--- config.mk ---
export PLATFORM = ihp-sg13g2
export DESIGN_NAME = frame_render_sequencer
export DESIGN_NICKNAME = d
export VERILOG_FILES = /design/src/rtl/frame_render_sequencer.sv
export SDC_FILE = /design/constraint.sdc
export NUM_CORES = 1
export LEC_CHECK = 0
export BUFFER_PORTS_ARGS = -buffer_cell sg13g2_buf_4
export CAP_MARGIN = 20
export CORE_AREA = 18 18 124 127
export CTS_CLUSTER_SIZE = 7
export DETAILED_ROUTE_END_ITERATION = 10
export DIE_AREA = 0 0 142 145
export PLACE_DENSITY = 0.69
export SYNTH_ARGS = -nofsm -noshare
export SYNTH_HDL_FRONTEND = slang
export SYNTH_SLANG_ARGS = --single-unit
--- constraint.sdc ---
create_clock -name clk -period 2.3 [get_ports clk]
set_input_delay 0.115 -clock clk [delete_from_list [all_inputs] [get_ports clk]]
set_output_delay 0.115 -clock clk [all_outputs]
set_load 0.005 [all_outputs]
--- src/rtl/frame_render_sequencer.sv ---
// Frame sequencer: on a frame tick it kicks game logic, then sweeps every
// (qx,qy) in raster order and streams the renderer's colours out over a valid/ready plot port.
module frame_render_sequencer #(
  parameter int XMAX = 159,
  parameter int YMAX = 119
) (
  input  logic       clk,
  input  logic       resetn,
  input  logic       enable,
  input  logic       frameTick,
  output logic       logicStart,
  input  logic       logicDone,
  output logic [7:0] qx,
  output logic [7:0] qy,
  input  logic [2:0] pixColor,
  output logic [7:0] x,
  output logic [7:0] y,
  output logic [2:0] color,
  output logic       plotValid,
  input  logic       plotReady,
  output logic       busy,
  output logic       frameDone,
  output logic [7:0] overrunCount,
  output logic [2:0] state_dbg
);

  // Plot handshake: x/y/color are meaningful while plotValid is high and
  // hold unchanged until the cycle where plotValid && plotReady transfers them.

  localparam logic [7:0] XLAST = 8'(XMAX);
  localparam logic [7:0] YLAST = 8'(YMAX);

  typedef enum logic [2:0] {
    S_IDLE       = 3'd0,
    S_UPDATE     = 3'd1,
    S_WAIT_LOGIC = 3'd2,
    S_SWEEP      = 3'd3,
    S_DRAIN      = 3'd4,
    S_DONE       = 3'd5
  } state_t;

  state_t     state_q, state_d;
  logic [7:0] qx_q, qx_d;
  logic [7:0] qy_q, qy_d;
  logic [7:0] x_q, x_d;
  logic [7:0] y_q, y_d;
  logic [2:0] color_q, color_d;
  logic       plot_valid_q, plot_valid_d;
  logic [7:0] overrun_q, overrun_d;

  logic advance;
  logic last_query;

  // The output register can take a new pixel when it is empty or being drained this cycle.
  assign advance    = (state_q == S_SWEEP) && (!plot_valid_q || plotReady);
  assign last_query = (qx_q == XLAST) && (qy_q == YLAST);

  always_ff @(posedge clk) begin
    if (!resetn) begin
      state_q <= S_IDLE;
    end else begin
      state_q <= state_d;
    end
  end

  always_comb begin
    state_d = state_q;
    case (state_q)
      S_IDLE:       if (frameTick && enable) state_d = S_UPDATE;
      S_UPDATE:     state_d = S_WAIT_LOGIC;
      S_WAIT_LOGIC: if (logicDone) state_d = S_SWEEP;
      S_SWEEP:      if (advance && last_query) state_d = S_DRAIN;
      S_DRAIN:      if (plotReady) state_d = S_DONE;
      S_DONE:       state_d = S_IDLE;
      default:      state_d = S_IDLE;
    endcase
  end

  always_comb begin
    logicStart = (state_q == S_UPDATE);
    frameDone  = (state_q == S_DONE);
    busy       = (state_q != S_IDLE);
    state_dbg  = state_q;
  end

  always_comb begin
    qx_d         = qx_q;
    qy_d         = qy_q;
    x_d          = x_q;
    y_d          = y_q;
    color_d      = color_q;
    plot_valid_d = plot_valid_q;
    overrun_d    = overrun_q;

    if ((state_q == S_WAIT_LOGIC) && logicDone) begin
      qx_d = 8'd0;
      qy_d = 8'd0;
    end

    if (advance) begin
      x_d          = qx_q;
      y_d          = qy_q;
      color_d      = pixColor;
      plot_valid_d = 1'b1;
      if (qx_q == XLAST) begin
        qx_d = 8'd0;
        qy_d = (qy_q == YLAST) ? 8'd0 : qy_q + 8'd1;
      end else begin
        qx_d = qx_q + 8'd1;
      end
    end

    if ((state_q == S_DRAIN) && plotReady) begin
      plot_valid_d = 1'b0;
    end

    // Ticks that arrive while a frame is in flight are dropped and counted.
    if (frameTick && (state_q != S_IDLE) && (overrun_q != 8'hFF)) begin
      overrun_d = overrun_q + 8'd1;
    end
  end

  always_ff @(posedge clk) begin
    if (!resetn) begin
      qx_q         <= 8'd0;
      qy_q         <= 8'd0;
      x_q          <= 8'd0;
      y_q          <= 8'd0;
      color_q      <= 3'd0;
      plot_valid_q <= 1'b0;
      overrun_q    <= 8'd0;
    end else begin
      qx_q         <= qx_d;
      qy_q         <= qy_d;
      x_q          <= x_d;
      y_q          <= y_d;
      color_q      <= color_d;
      plot_valid_q <= plot_valid_d;
      overrun_q    <= overrun_d;
    end
  end

  assign qx           = qx_q;
  assign qy           = qy_q;
  assign x            = x_q;
  assign y            = y_q;
  assign color        = color_q;
  assign plotValid    = plot_valid_q;
  assign overrunCount = overrun_q;

endmodule
# == Word-level counts from Yosys, hierarchy flattened ==
# Index checks and enable logic that the tools add are counted.
# totals
reg_bits,47
inputBits,9
output_inout_bits,50
word_cells,51
# op_classes
addsub,3
n_eq_ne,12
mux,12
bitwise,1
n_reduce_logical,15
# ops
cell,n
8-bit two-way mux,7
"8-bit by 1-bit adder with 8-bit output, second input constant",3
3-bit case mux with 5 select lines,1
3-bit two-way mux,4
"8-bit by 7-bit == test with 1-bit output, second input constant",1
"8-bit == test, second input constant",1
1-bit logical AND,8
"8-bit != test, second input constant",1
"3-bit by 2-bit == test with 1-bit output, second input constant",2
"3-bit == test, second input constant",2
"2-bit != test, second input constant",3
4-bit AND reduction,1
"3-bit by 1-bit == test with 1-bit output, second input constant",1
3-bit logical NOT,1
3-bit nonzero test,1
"2-bit by 1-bit != test with 1-bit output, second input constant",1
2-bit nonzero test,1
2-bit OR reduction,1
1-bit logical NOT,1
1-bit logical OR,1
1-bit NOT,1

# == Logic depth before layout (Yosys ltp) ==
# Gate-level depths: netlist of run 1.
# depth
word_depth,6
depth_mapped,6
depth_no_buf,5

# == Worst setup path before layout of run 1 ==
# OpenSTA, ideal clock, no wires.
# synth_path
kind,reg-to-reg
startpoint,"reg qx_q[0], in the netlist qx[0]"
endpoint,"reg qy_q[1], in the netlist qy[1]"
setup_ns,0.126
arrival_ns,0.971
required_ns,2.174
path_slack_ns,1.204
path_stages_with_launch,6
path_buffers,0
period_less_slack_ns,1.096
path_cell_list,dfrbpq_1 nand3_1 nor4_2 a22oi_1 o21ai_1 a21oi_1
# synth_between
elab_chain_cells,3
# synth_rtl
item,line,rtl
start: declaration,43,"logic [7:0] qx_q, qx_d;"
start signal: assignment,133,qx_q <= qx_d;
8-bit == test,105,if (qx_q == XLAST) begin
8-bit two-way mux,105,
8-bit two-way mux,100,if (advance) begin
end signal: assignment,134,qy_q <= qy_d;
end: declaration,44,"logic [7:0] qy_q, qy_d;"
# Every way passes these cells.
# A chain may end at the register's enable or synchronous reset.

# == Final worst setup path of run 1 ==
# Same ends and word-level chain as after synthesis.

==> results.json, run 1 <==
{
  "dp_hpwl_um": 6610,
  "num_antenna_cells": 0,
  "hold_violations": 0,
  "clock_latency_ns": 0.23,
  "cts_buffer_depth": 2,
  "critPathLaunchType": "flip-flop",
  "power.share.sequential_pct": 74.7,
  "endpoint_kind": "flip-flop",
  "dpl_cell_area_um2": 5560,
  "post-place-ws_ns": 0.955,
  "p_switching_w": 0.000208,
  "fin_nets": 408,
  "wl_metal2_um": 4450,
  "ys_types": 28,
  "synth_comb_area_leader": "simple AND/OR/NAND/NOR gates",
  "cts_buffers": 9,
  "cts_root_buf": "buf_4",
  "worst_slack_ns": 0.945,
  "dieArea_um2": 20600,
  "internal_power_w": 0.00128,
  "die_x_um": 142,
  "power_w": 0.00149,
  "slew_violations": 0,
  "clk_pin_slew_ns": 0.05,
  "path_class": "reg2reg",
  "drv_fanout": 0,
  "antenna_found_initial": 0,
  "io_pins": 59,
  "tightest_slew_ns": 0.394,
  "cts-resized-gates": 0,
  "yosys-top-cells-area": "dfrbpq_1, nand2_1, a21oi_1, o21ai_1, nor2_1",
  "power_density_nw_per_um2": 261,
  "worstPathRequired_ns": 2.41,
  "fmax_ghz": 0.738,
  "drc": 0,
  "dr.pass1.iters": 4,
  "wl_metal4_um": 86,
  "dr_wl_metal3_um": 3720,
  "cap_violations": 0,
  "cts_tree": "done",
  "synthCells": 280,
  "rsz0062_at_grt": "no",
  "via_per_inst": 5.38,
  "synth_xor_xnor_area_share_pct": 2.00,
  "period_needed_ns": 1.35,
  "max_stage_delay_ns": 0.29,
  "synth.ff_latch_count": 47,
  "leakage_nw": 363,
  "holdWs_ns": 0.0545,
  "swShare_pct": 14.0,
  "cp.arrival_ns": 1.47,
  "drive_above_1_share_pct": 17.6,
  "num_vias": 2140,
  "start_util_pct": 39.0,
  "dieHeight_um": 145,
  "grt_util_all_layers_pct": 5.69,
  "min_period_over_period_pct": 58.9,
  "final_area_um2": 5700,
  "path_cells": "nand3_1 -> nor4_2 -> a22oi_1 -> o21ai_1 -> a21oi_1",
  "yosys.area.top_type": "dfrbpq_1",
  "syn_to_final_growth_pct": 30.8,
  "rows": 28,
  "synth_area_um2": 4360,
  "setup-violations-final": 0,
  "ys.warnings.count": 1,
  "drt_iter0_drc": 96,
  "fin_worst_skew_ns": 0.00494,
  "ant_nets": 0,
  "p_clk_share_pct": 21.0,
  "status": "complete, no violations",
  "place.gp.congestion": 0.505,
  "cp_max_fo": 7,
  "final.setup.tns_ns": 0,
  "numClockSinks": 47,
  "combPwrFrac_pct": 4.3,
  "min-delay-start": "pixColor[1]",
  "core-area_um2": 11200,
  "critPathSlowestCell": "nand3_1",
  "synth_top_flop_cell": "dfrbpq_1",
  "hp-class": "in2reg",
  "synth-simple-area-share_pct": 27.8,
  "htree_levels": 3,
  "synth.mux.area_fraction_pct": 0.833,
  "peakVddDrop_mv": 3.18,
  "cts_setup_buffers": 0,
  "ctsHoldBuffers": 0,
  "first_global_vias": 2182,
  "grt.overflow.total": 0,
  "relSlewSlack_pct": 84.3,
  "synth.avg_cell_area_um2": 15.6,
  "nWellTaps": 0,
  "ys_seq_area_share_pct": 52.8,
  "synth_compound_area_share_pct": 12.7,
  "wl_um": 8250,
  "wl_per_cell_um": 20.7,
  "numPortBuffers": 58,
  "n_fill_cell": 682,
  "reg2reg_from": "qx[0]$_SDFFE_PN0P_",
  "startpoint": "qx[0]$_SDFFE_PN0P_",
  "grt_pass1_wl_um": 13300,
  "synth_top_area_share_pct": 52.8,
  "grt_max_degree": 9
}
## path summary, 6_finish.rpt
kind                            to  cells after the start  slack [ns]
min reg2reg      x[3]$_SDFFE_PN0P_                      2        0.30
min          color[1]$_SDFFE_PN0P_                      3        0.05
max               qy[1]$_SDFF_PN0_                      5        0.95
max reg2reg       qy[1]$_SDFF_PN0_                      5        0.95
## state kept, by name (all words and copies together), names as in the netlist
register and cells:
qy 8, qx 8, overrunCount 8, state_dbg 3, plotValid 1, y 8, color 3, x 8
## cells in the final DEF (no fill, tap or decap), types with 14 or more instances in the layout
| master | instances |
|---|---|
| nand3_1 | 16 |
| o21ai_1 | 20 |
| buf_1 | 16 |
| inv_1 | 14 |
| buf_4 | 67 |
| tiehi | 47 |
| dfrbpq_1 | 47 |
| nand2_1 | 51 |
| nor2_1 | 22 |
| a21oi_1 | 36 |
## kinds of logic after synthesis
kind of cell           count (synthesis)
multiplexers                           2
AND/OR/NAND/NOR                      139
XOR/XNOR                               6
buffers and inverters                 25
other                                  1
flip-flops                            47
AO/OA/AOI/OAI                         60
## layer usage
layer   share of wire [%]  track usage [%]  vias up
Metal1                  -                -     1184
Metal5                  0                0        -
Metal3                 45             9.04       22
Metal2                 54             14.2      934
Metal4                1.0                0        0
## per-stage QoR
step | utilization (%) | std cells
3_5_place_dp | 49.8 | 388
6_report | 51.0 | 398
4_1_cts | 51.0 | 398
5_1_grt | 51.0 | 398
2_1_floorplan | - | 326
3_3_place_gp | 49.8 | 388
## synth_stat cells (4+ instances only)
cell and count:
nand2_1 51, dfrbpq_1 47, a21oi_1 36, nor2_1 22
o21ai_1 20, nand3_1 16, inv_1 13, buf_1 12
nor3_1 11, and2_1 7, nand3b_1 6, nand4_1 4
nor2b_1 4, xor2_1 4
## worst max-delay path: cells and delay by family, from the launching register on
kind            cells  cell delay [ns]
compound gates      3             0.42
flops               1             0.25
simple gates        2             0.57
## final cells by class
type,count,area (um2),share of cell area [%]
clock buffer,9,131,2.29
clock inverter,1,5.44,0.0955
inverter,13,70.8,1.24
multi-input combinational,207,1890,33.2
sequential,47,2300,40.4
tie,47,341,5.99
timing repair buffer,74,958,16.8
## power by group through the flow
stage / Clock [W] / Combinational (W) / Sequential, W
2_1_floorplan: 0 / 0.0000342 / 0.00113
3_3_place_gp: 0 / 0.0000642 / 0.00113
3_5_place_dp: 0 / 0.0000639 / 0.00113
4_1_cts: 0.000330 / 0.0000640 / 0.00111
5_1_grt: 0.000355 / 0.0000723 / 0.00111
6_report: 0.000312 / 0.0000643 / 0.00111
No activity file was read; power rests on OpenSTA's default activity.
==> inputs of run 2 (changes only) <==
Settings changed: PLACE_DENSITY 0.69 to 0.72.
Clock period 2.3 ns to 1.15 ns, I/O delays scaled along.
==> results.json, run 2 (same netlist as run 1, synthesis figures left out) <==
{
  "wl_per_cell_um": 20.4,
  "ant_nets": 0,
  "grtUsagemetal3_pct": 9.68,
  "cts_root_buf": "buf_4",
  "numPortBuffers": 58,
  "grt_pass1_wl_um": 13800,
  "fmax_ghz": 0.912,
  "clk_pin_slew_ns": 0.05,
  "via_per_inst": 5.26,
  "holdWs_ns": 0.0983,
  "final_util_pct": 54.3,
  "power_w": 0.00301,
  "grt.overflow.total": 0,
  "leakage_nw": 347,
  "htree_levels": 3,
  "endpoint_kind": "flip-flop",
  "cts_buffers": 9,
  "grt_util_all_layers_pct": 5.90,
  "drive_above_1_share_pct": 20.6,
  "drv_fanout": 0,
  "rsz0062_at_grt": "yes",
  "critPathLaunchType": "flip-flop",
  "numClockSinks": 47,
  "grt_max_degree": 9,
  "gr-usage-metal4_pct": 0.0659,
  "cap_violations": 0,
  "layout_commonest_cell": "buf_4",
  "core-area_um2": 11200,
  "rows": 28,
  "cts_tree": "done",
  "antenna_found_initial": 0,
  "place.gp.congestion": 0.505,
  "fin_worst_skew_ns": 0.00710,
  "worstPathRequired_ns": 1.26,
  "status": "complete, no violations",
  "max_stage_delay_ns": 0.22,
  "tightest_slew_ns": 0.188,
  "peakVddDrop_mv": 5.37,
  "path_class": "reg2reg",
  "nWellTaps": 0,
  "hp-class": "in2reg",
  "dp_hpwl_um": 6850,
  "dieArea_um2": 20600,
  "hold_violations": 0,
  "io_pins": 59,
  "num_antenna_cells": 0,
  "drc": 0,
  "period_needed_ns": 1.10,
  "cts_buffer_depth": 2,
  "syn_to_final_growth_pct": 39.1,
  "num_vias": 2274,
  "wl_um": 8830,
  "top_usage_layer": "Metal2",
  "start_util_pct": 39.0,
  "dr.pass1.iters": 4,
  "die_x_um": 142,
  "fin_nets": 442,
  "clock_latency_ns": 0.23,
  "cp_max_fo": 5,
  "slew_violations": 0,
  "drt_iter0_drc": 96,
  "r2r_slack_ns": 0.05,
  "dpl_cell_area_um2": 5760,
  "relSlewSlack_pct": 92.5,
  "first_global_vias": 2241,
  "power_density_nw_per_um2": 496,
  "final_area_um2": 6060,
  "final_cell_mix": "buf_4, nand2_1, tiehi, dfrbpq_1, buf_1",
  "cp.arrival_ns": 1.21,
  "min_period_over_period_pct": 95.3,
  "use_metal2_pct": 14.3,
  "dieHeight_um": 145,
  "path_cells": "nand3b_1 -> nor4_2 -> a22oi_1 -> buf_2 -> a21oi_1 -> nor2_1",
  "setup-violations-final": 0,
  "critPathSlowestCell": "nor4_2"
}
==> run 2: cell count changes in the layout (fill, tap and decap cells not counted), sizes merged <==
| cell | change |
|---|---|
| dlygate4sd3 | +3 |
| buf | +31 |
==> run 2: routing by layer <==
| metal | wire, um | vias up | part of all wire, % |
|---|---|---|---|
| Metal4 | 152 | 0 | 1.7 |
| Metal2 | 4740 | 981 | 54 |
| Metal1 | - | 1256 | - |
| Metal5 | 0 | - | 0 |
| Metal3 | 3940 | 37 | 45 |
==> run 2: worst paths after layout <==
path / from / to / cells past startpoint
max: state_dbg[0]$_SDFFE_PN0P_ / qy[0]$_SDFF_PN0_ / 6
min: resetn / qx[5]$_SDFFE_PN0P_ / 3
max reg2reg: state_dbg[0]$_SDFFE_PN0P_ / qy[0]$_SDFF_PN0_ / 6
min reg2reg: x[7]$_SDFFE_PN0P_ / x[7]$_SDFFE_PN0P_ / 2
==> run 2: what timing repair did <==
action	CTS	global route
resized for setup	1	12
hold endpoints to repair	3	0
setup buffers	1	6
endpoints found under the setup margin	13	36
hold buffers	3	0
pin swaps	3	5
==> run 2: report_power, final <==
part           switching, W  internal [W]  total, W
Sequential       0.00000711       0.00222   0.00223
Clock              0.000346      0.000290  0.000637
Combinational     0.0000832     0.0000652  0.000149
Total              0.000436       0.00257   0.00301
==> run 2: stage by stage <==
stage | setup TNS (ns) | instances | setup slack (ns)
after floorplan | 0 | 326 | 0.0536
after global placement | 0 | 412 | 0.0444
after detailed placement | -0.0362 | 412 | -0.0150
after CTS | 0 | 426 | 0.0260
after global routing | -0.176 | 432 | -0.0444
final | 0 | 432 | 0.0537
==> run 2: area by class of cell <==
type | instances | area, um2
Clock buffer | 9 | 131
Clock inverter | 1 | 5.44
Fill cell | 657 | 5110
Inverter | 13 | 70.8
Multi-Input combinational cell | 207 | 1930
Sequential cell | 47 | 2310
Tie cell | 47 | 341
Timing Repair Buffer | 108 | 1280
==> run 2: critical path, delay by kind of cell, from the launching register on <==
kind	cells	cell delay, ns
buf+inv	1	0.12
simple gates	3	0.42
compound gates	2	0.24
flops	1	0.21
